[src/rtl/voice_mix_engine.sv]
// voice_mix_engine: time-multiplexed wavetable voice mixer.
// Each voice slot is visited for four cycles per frame; the per-voice
// contributions are summed into a wide accumulator and the saturated
// frame sum is published once per frame.
//
// state  | meaning
// -------+-----------------------------------------------------------
// LOAD   | latch gate/delta/gain/phase of the current voice slot
// STEP   | advance phase, write it back, present wavetable address
// WAIT   | wavetable read latency
// MIX    | accumulate contribution; last voice closes the frame
module voice_mix_engine #(
   parameter int NUM_VOICES = 16,
   parameter int PHASE_W    = 32,
   parameter int WT_ADDR_W  = 10,
   parameter int WAVE_W     = 16,
   parameter int GAIN_W     = 8,
   parameter int OUT_W      = 24
) (
   input  logic                            clk,
   input  logic                            reset,
   input  logic                            upd_valid,
   output logic                            upd_ready,
   input  logic [$clog2(NUM_VOICES)-1:0]   upd_voice,
   input  logic                            upd_gate,
   input  logic [PHASE_W-1:0]              upd_delta,
   input  logic [GAIN_W-1:0]               upd_gain,
   output logic [WT_ADDR_W-1:0]            wt_phase,
   input  logic signed [WAVE_W-1:0]        wt_sample,
   output logic signed [OUT_W-1:0]         out_sample,
   output logic                            out_valid,
   output logic [$clog2(NUM_VOICES):0]     active_count
);

   localparam int VW     = $clog2(NUM_VOICES);
   localparam int ACC_W  = OUT_W + VW;
   localparam int PROD_W = WAVE_W + GAIN_W + 1;
   localparam int CON_W  = WAVE_W + 1;

   localparam logic [1:0] S_LOAD = 2'd0;
   localparam logic [1:0] S_STEP = 2'd1;
   localparam logic [1:0] S_WAIT = 2'd2;
   localparam logic [1:0] S_MIX  = 2'd3;

   logic               gate_mem  [NUM_VOICES];
   logic [PHASE_W-1:0] phase_mem [NUM_VOICES];
   logic [PHASE_W-1:0] delta_mem [NUM_VOICES];
   logic [GAIN_W-1:0]  gain_mem  [NUM_VOICES];

   logic [1:0]         state;
   logic [VW-1:0]      voice;
   logic               run;

   logic               cur_gate;
   logic [PHASE_W-1:0] cur_phase;
   logic [PHASE_W-1:0] cur_delta;
   logic [GAIN_W-1:0]  cur_gain;

   logic signed [ACC_W-1:0] acc;
   logic [VW:0]             gate_cnt;

   logic                    accept;
   logic                    last_voice;
   logic [PHASE_W-1:0]      next_phase;
   logic signed [PROD_W-1:0] product;
   logic signed [CON_W-1:0] contrib;
   logic signed [ACC_W-1:0] contrib_ext;
   logic signed [ACC_W-1:0] acc_sum;
   logic                    sum_fits;
   logic [OUT_W-1:0]        sum_sat;
   logic [VW:0]             gate_inc;
   logic                    unused_prod_lsbs;

   // Updates are refused only in STEP, where the phase write-back owns the slot store.
   assign upd_ready  = run && (state != S_STEP);
   assign accept     = upd_valid && upd_ready;
   assign last_voice = &voice;
   assign next_phase = cur_phase + cur_delta;
   assign gate_inc   = {{VW{1'b0}}, cur_gate};

   // Contribution = floor(sample * gain / 2^GAIN_W); gain is unsigned so it gets a zero sign bit.
   always_comb begin
      product          = PROD_W'($signed(wt_sample)) * PROD_W'($signed({1'b0, cur_gain}));
      contrib          = cur_gate ? $signed(product[PROD_W-1:GAIN_W]) : '0;
      unused_prod_lsbs = ^product[GAIN_W-1:0];
      contrib_ext      = {{(ACC_W-CON_W){contrib[CON_W-1]}}, contrib};
      acc_sum          = acc + contrib_ext;
      sum_fits         = (acc_sum[ACC_W-1:OUT_W-1] == {(ACC_W-OUT_W+1){acc_sum[ACC_W-1]}});
      if (sum_fits)
         sum_sat = acc_sum[OUT_W-1:0];
      else if (acc_sum[ACC_W-1])
         sum_sat = {1'b1, {(OUT_W-1){1'b0}}};
      else
         sum_sat = {1'b0, {(OUT_W-1){1'b1}}};
   end

   // Gate and phase store: cleared on reset, written by updates and by the STEP write-back.
   // A 0->1 gate edge can only hit a slot whose latched gate is 0, so it never races the write-back.
   always_ff @(posedge clk or negedge reset) begin
      if (!reset) begin
         for (int i = 0; i < NUM_VOICES; i++) begin
            gate_mem[i]  <= 1'b0;
            phase_mem[i] <= '0;
         end
      end else begin
         if (accept) begin
            gate_mem[upd_voice] <= upd_gate;
            if (upd_gate && !gate_mem[upd_voice])
               phase_mem[upd_voice] <= '0;
         end else if (state == S_STEP && cur_gate) begin
            phase_mem[voice] <= next_phase;
         end
      end
   end

   // Tuning and gain store; values are meaningless until the first note-on writes them.
   always_ff @(posedge clk) begin
      if (accept) begin
         delta_mem[upd_voice] <= upd_delta;
         gain_mem[upd_voice]  <= upd_gain;
      end
   end

   // Voice sequencer, accumulator and frame output.
   always_ff @(posedge clk or negedge reset) begin
      if (!reset) begin
         state        <= S_LOAD;
         voice        <= '0;
         run          <= 1'b0;
         cur_gate     <= 1'b0;
         cur_phase    <= '0;
         cur_delta    <= '0;
         cur_gain     <= '0;
         acc          <= '0;
         gate_cnt     <= '0;
         wt_phase     <= '0;
         out_sample   <= '0;
         out_valid    <= 1'b0;
         active_count <= '0;
      end else begin
         run       <= 1'b1;
         out_valid <= 1'b0;
         if (run) begin
            case (state)
               S_LOAD: begin
                  cur_gate  <= gate_mem[voice];
                  cur_phase <= phase_mem[voice];
                  cur_delta <= delta_mem[voice];
                  cur_gain  <= gain_mem[voice];
                  state     <= S_STEP;
               end
               S_STEP: begin
                  wt_phase <= cur_gate ? next_phase[PHASE_W-1 -: WT_ADDR_W] : '0;
                  state    <= S_WAIT;
               end
               S_WAIT: begin
                  state <= S_MIX;
               end
               S_MIX: begin
                  if (last_voice) begin
                     out_sample   <= sum_sat;
                     out_valid    <= 1'b1;
                     active_count <= gate_cnt + gate_inc;
                     acc          <= '0;
                     gate_cnt     <= '0;
                  end else begin
                     acc      <= acc_sum;
                     gate_cnt <= gate_cnt + gate_inc;
                  end
                  voice <= voice + VW'(1);
                  state <= S_LOAD;
               end
               default: state <= S_LOAD;
            endcase
         end
      end
   end

endmodule

[config.mk]
export PLATFORM = ihp-sg13g2
export DESIGN_NAME = voice_mix_engine
export DESIGN_NICKNAME = d
export VERILOG_FILES = /design/src/rtl/voice_mix_engine.sv
export SDC_FILE = /design/constraint.sdc
export NUM_CORES = 2
export LEC_CHECK = 0
export BUFFER_PORTS_ARGS = -buffer_cell sg13g2_buf_4
export CAP_MARGIN = 5
export CORE_ASPECT_RATIO = 0.5
export CORE_MARGIN = 20
export CORE_UTILIZATION = 60
export CTS_CLUSTER_DIAMETER = 40
export CTS_CLUSTER_SIZE = 8
export DETAILED_ROUTE_END_ITERATION = 16
export GPL_ROUTABILITY_DRIVEN = 0
export MAX_ROUTING_LAYER = Metal4
export PLACE_DENSITY = 0.78
export SLEW_MARGIN = 20
export SYNTH_ARGS = -nofsm -noshare
export SYNTH_HDL_FRONTEND = slang
export SYNTH_SLANG_ARGS = --single-unit
[constraint.sdc]
create_clock -name clk -period 12.4 [get_ports clk]
set_input_delay 1.24 -clock clk [delete_from_list [all_inputs] [get_ports clk]]
set_output_delay 1.24 -clock clk [all_outputs]
set_load 0.005 [all_outputs]
* After elaboration in Yosys (flattened, before gate mapping)
Memories as Yosys holds them, arrays and structs flattened. A register that Yosys moved wholly into a read port is not among the register bits.
Index checks and enable logic that the tools add are counted.
** Operators by class
- Add/sub/neg operators :: 4
- Multiply operators :: 1
- $lt $le $gt $ge :: 4
- Equality and inequality tests :: 6
- Mux-type cells :: 32
- Bitwise gates (word level) :: 4
- Reduce and logical (&&, ||, !) cells :: 17
** Operators with widths (count)
- 512-bit 2-to-1 mux :: 3
- 512-bit bitwise AND :: 1
- 512-bit bitwise mux :: 1
- 512-bit NOT :: 1
- 32-bit demux with 4-bit select :: 2
- 32-bit binary-select mux with 4-bit select :: 1
- 32-bit 2-to-1 mux :: 4
- 24-bit 2-to-1 mux :: 2
- 32-bit adder :: 1
- 28-bit by 17-bit adder with 28-bit output :: 1
- 28-bit 2-to-1 mux :: 1
- 16-bit by 9-bit multiplier with 25-bit output :: 1
- 17-bit 2-to-1 mux :: 1
- 16-bit bitwise mux :: 1
- 5-bit greater-or-equal comparator (second input constant) :: 2
- 5-bit by 1-bit < comparator with 1-bit output (second input constant) :: 2
- 1-bit 2-to-1 mux :: 10
- 10-bit 2-to-1 mux :: 1
- 4-bit NOT with 5-bit output :: 2
- 1-bit binary-select mux with 4-bit select :: 2
- 2-bit one-hot mux with 4 select lines :: 1
- 2-bit AND reduction :: 4
- 1-bit logical AND :: 6
- 6-bit AND reduction :: 1
- other kinds (12) :: 16
** Storage, ports and cells
- Bits in registers :: 641
- RAM bits :: 640
- Input port bits :: 64
- Output and inout port bits :: 41
- Logic and storage cells :: 113
- Memories kept :: 2
** Memory list
- delta_mem :: words 16, bits a word 32, rd ports 1, clocked after Yosys merged registers in 1, wr ports 1, RTL line 47 : logic [PHASE_W-1:0] delta_mem [NUM_VOICES];
- gain_mem :: words 16, bits a word 8, rd ports 1, clocked after Yosys merged registers in 1, wr ports 1, RTL line 48 : logic [GAIN_W-1:0] gain_mem [NUM_VOICES];

* Longest topological paths before layout
- Depth in word-level cells :: 9
- Mapped depth :: 42

* Worst setup path after synthesis
No wires, ideal clock.
- Path type :: input to register
- From :: in wt_sample[2]
- To :: reg out_sample[10]
- Arrival :: 5.277 ns
- Data required time :: 12.279 ns
- Setup slack :: 7.002 ns
- Cell stages on the path :: 39
- Path through :: buf_4 -> buf_8 -> nand2_1 -> xor2_1 -> xnor2_1 -> nand2_1 -> or3_1 -> a21o_1 -> a221oi_1 -> a221oi_1 -> buf_2 -> nor3_1 -> or4_1 -> buf_2 -> a21oi_2 -> nor4_2 -> or2_1 -> buf_2 -> [3 not listed] -> nor2b_2 -> a221oi_1 -> and2_2 -> nor4_2 -> o21ai_1 -> a21o_1 -> buf_4 -> a21o_1 -> buf_8 -> and2_1 -> buf_4 -> a22oi_1 -> xnor2_1 -> nor3_2 -> a21oi_2 -> buf_8 -> buf_8 -> or3_1
** On the way
- Word-level cells in the longest chain between the ends :: 5
- Elaborated cells on any way between the ends :: 6
- Those cells by class :: 1 x add/sub; 1 x mul; 1 x eq/ne; 3 x mux
** Ends and longest elaborated chain
- from (decl) :: RTL line 29 : input logic signed [WAVE_W-1:0] wt_sample,
- 16-bit by 9-bit multiplier with 25-bit output (*) :: RTL line 83 : product = PROD_W'($signed(wt_sample)) * PROD_W'($signed({1'b0, cur_gain}));
- 17-bit 2-to-1 mux (*) :: RTL line 84 : contrib = cur_gate ? $signed(product[PROD_W-1:GAIN_W]) : '0;
- 28-bit by 17-bit adder with 28-bit output (*) :: RTL line 87 : acc_sum = acc + contrib_ext;
- 4-bit == test / 24-bit 2-to-1 mux (equally long branches) :: RTL line 88, 91
- 24-bit 2-to-1 mux (*) :: RTL line 89 : if (sum_fits)
- to (signal assigned) :: RTL line 161 : out_sample <= sum_sat;
- to (decl) :: RTL line 30 : output logic signed [OUT_W-1:0] out_sample,
Mark *: on every way between the ends. The rest lies on a longest branch, timed or not.
A chain may end at the register's enable or synchronous reset.

* Worst setup path after layout
- From :: in wt_sample[6]
- To :: reg out_sample[2]
The elaborated chain is that of the path after synthesis.

==> impl_metrics.csv <==
group,metric,value,unit
setup_path,cp.required,12.72,ns
yosys,synth_top_area_cell,"dfrbpq_1",
outcome,violations,"fanout limit",
route,drtIter0Drc,3071,
global_route,grt_overflow,0,
yosys,ys_ff_latch,1321,
timing,period_share,51.1,%
place,dp.final_hpwl,189000,microns
floorplanning,num_tap_cells,0,
cells_and_area,multiInputGateArea,0.0521,sq mm
power,vdd_drop_max,2.24,mV
yosys,synth_area_per_cell,21.1,sq um
setup_path,r2r_setup_slack,6.39,ns
yosys,synthesis.area,0.123,sq mm
yosys,yosys.cell_count.top_type,"dfrbpq_1",
route,via_per_inst,7.09,
setup_path,path_class,"in -> reg",
cells_and_area,nets,6897,
floorplanning,die-width,681,microns
clock_network,cts_buffers,223,
setup_path,crit_family,"simple AND/OR/NAND/NOR gates",
timing,slew_viol_final,0,
yosys,synth_area_leaders,"dfrbpq_1 (52%), mux4_1 (11%), mux2_1 (11%)",
setup_path,start_kind,"input port",
clock_network,post-cts-setup-buffers,0,
yosys,ys.flop_type,"dfrbpq_1",
power,intPower,12.3,mW
setup_path,rr_startpoint,"cur_gain[4]",
hold_path,hold_path.class,"reg -> reg",
clock_network,htreeDepth,5,
setup_path,r2r-end,"out_sample[2]",
timing,worstMarginPinSlew,1.14,ns
power,power.share.sequential,45.3,%
timing,fin_worst_skew,0.0266,ns
yosys,yosys.cell_types.count,40,
power,power_density,117,mW/mm^2
global_route,antenna_found_initial,0,
cells_and_area,drive_gt1_share,5.72,%
timing,drv_fanout,1,
cells_and_area,fillers,8350,
flow_run,drv_cap,0,
clock_network,clockRootBuffer,"buf_16",
yosys,synth_commonest_cells,"dfrbpq_1 (1321), nand2_1 (825), o21ai_1 (731)",
clock_network,cts_buffer_depth,4,
route,first_pass_iters,7,
setup_path,crit_arrival,6.66,ns
yosys,ys_seq_area_share,52.4,%
setup_path,cp_slowest_cell,"a21oi_1",
floorplanning,dieHeight,361,microns
setup_path,cp-startpoint,"wt_sample[6]",
global_route,grt_max_degree,17,
setup_path,endpoint_kind,"flop",
clock_network,cts_hold_buf,0,
timing,post-route-min-period,6.33,ns
timing,setup_tns,0,ns
cells_and_area,design_area,0.140,sq mm
timing,maxSlewHeadroom,54.4,%
route,wire_per_inst,37.4,microns
power,p_clk_share,26.0,%
yosys,synth_top_cell_area_share,52.4,%
setup_path,crit_top_cell,"buf_1",
cells_and_area,syn2layout_area_growth,13.3,%
setup_path,worst-path-stages,34,
route,totalWireLength,257000,microns
power,leakagePower,5070,nW
power,netSwitchingFraction,24.6,%
global_route,first_global_vias,49617,
yosys,yosys_warnings,1,
timing,fmax,0.158,GHz
setup_path,critPathMaxStageDelay,0.31,ns
timing,setup_viol,0,
power,p_switching,4.00,mW
floorplanning,ios,105,
global_route,grt_pass1_wl,387000,microns
global_route,grtUsageTotal,17.9,%
outcome,outcome,"complete, but fails checks",
route,antenna_left,0,
route,drc,0,
setup_path,setup.worst_path.end,"out_sample[2]",
clock_network,cts_resized,0,
timing,rsz0062_at_grt,"no",
floorplanning,coreArea,0.203,sq mm
setup_path,crit_fanout,8,
clock_network,path_clk_slew,0.02,ns
floorplanning,fp-row-count,84,
timing,hold_ws,0.281,ns
floorplanning,initial_core_util,60.6,%
place,portBuffers,104,
clock_network,clk-insertion-delay-late,0.44,ns
route,vias,48704,
yosys,netlist_instances,5858,
setup_path,reg2reg_depth,34,
clock_network,cts_tree,"done",
timing,setup_slack,6.07,ns
floorplanning,die_area,0.246,sq mm
cells_and_area,antennaDiodeCount,0,
place,place_area,0.129,sq mm
cells_and_area,regArea,0.0647,sq mm
clock_network,cts.sinks,1321,
place,dp_slack,5.77,ns
setup_path,crit_buf_inv,6,
timing,finalHoldViolations,0,
power,comb_power_share,28.8,%
## tightest hold or removal path: stages, from the launching register on
cell,delay [ns]
dfrbpq_1,0.17
nand2_1,0.04
o21ai_1,0.04
## final cells by class
class                      count  share of cell area, %
clock buffer                 245                   7.87
clock inverter                21                  0.104
inverter                      73                  0.284
multi-input combinational   3743                   37.3
sequential                  1321                   46.3
tie                          641                   3.33
timing repair buffer         830                   4.85
## state kept, by name, summed over array words and instances, names as in the netlist, 16 cells and up
register and flops:
acc 28, cur_delta 32, cur_phase 32, delta_mem 512, gain_mem 128, gate_mem 16, out_sample 24, phase_mem 512
## worst min-delay path by stage
stage | from | to | slack [ns] | cells past startpoint
2_1_floorplan | phase_mem[121] | phase_mem[121] | 0.26 | 2
3_3_place_gp | phase_mem[5] | phase_mem[5] | 0.27 | 2
3_5_place_dp | phase_mem[324] | phase_mem[324] | 0.28 | 2
4_1_cts | phase_mem[441] | phase_mem[441] | 0.28 | 2
5_1_grt | phase_mem[296] | phase_mem[296] | 0.29 | 2
6_report | phase_mem[335] | phase_mem[335] | 0.28 | 2
## per-layer routing
layer | vias to the layer above | track usage [%] | wire length, microns
Metal1 | 23231 | - | -
Metal2 | 23449 | 31.2 | 128000
Metal3 | 2024 | 21.3 | 116000
Metal4 | 0 | 0.461 | 13200
Metal5 | - | - | 0
## layout by cell type, fill, tap and decap left out, types with 124 or more instances in the layout
cell type and instances:
nand2_1 825, dfrbpq_1 1321, xnor2_1 221, o21ai_1 731
mux2_1 719, buf_1 726, nor2_1 124, buf_16 240
mux4_1 370, tiehi 641
## metrics by stage
| stage | power, mW | utilization, % | std cells |
|---|---|---|---|
| floorplan | 11.1 | - | 6498 |
| global placement | 11.9 | 63.2 | 6608 |
| detailed placement | 12.0 | 63.2 | 6608 |
| CTS | 16.2 | 68.7 | 6874 |
| global route | 16.8 | 68.7 | 6874 |
| finish | 16.3 | 68.7 | 6874 |
## cell families (layout without fill, tap and decap cells)
kind of cell	after synthesis	after routing	share of synthesized area (%)
xor gates and xnor gates	301	301	3.54
muxes	1089	1089	22.0
buffers and inverters	793	1169	5.34
DFF	1321	1321	52.4
and+or+nand+nor	1376	1376	9.14
AOI/OAI and AO/OA	977	977	7.52
other	1	641	0.00588
## power by group through the flow
| stage | registers [mW] | clock network (mW) | logic, mW |
|---|---|---|---|
| 6_report | 7.38 | 4.23 | 4.69 |
| 3_3_place_gp | 7.37 | 0 | 4.52 |
| 4_1_cts | 7.37 | 4.22 | 4.66 |
| 3_5_place_dp | 7.41 | 0 | 4.62 |
| 5_1_grt | 7.44 | 4.38 | 5.01 |
| 2_1_floorplan | 7.22 | 0 | 3.86 |
No activity file was read; power rests on OpenSTA's default activity.
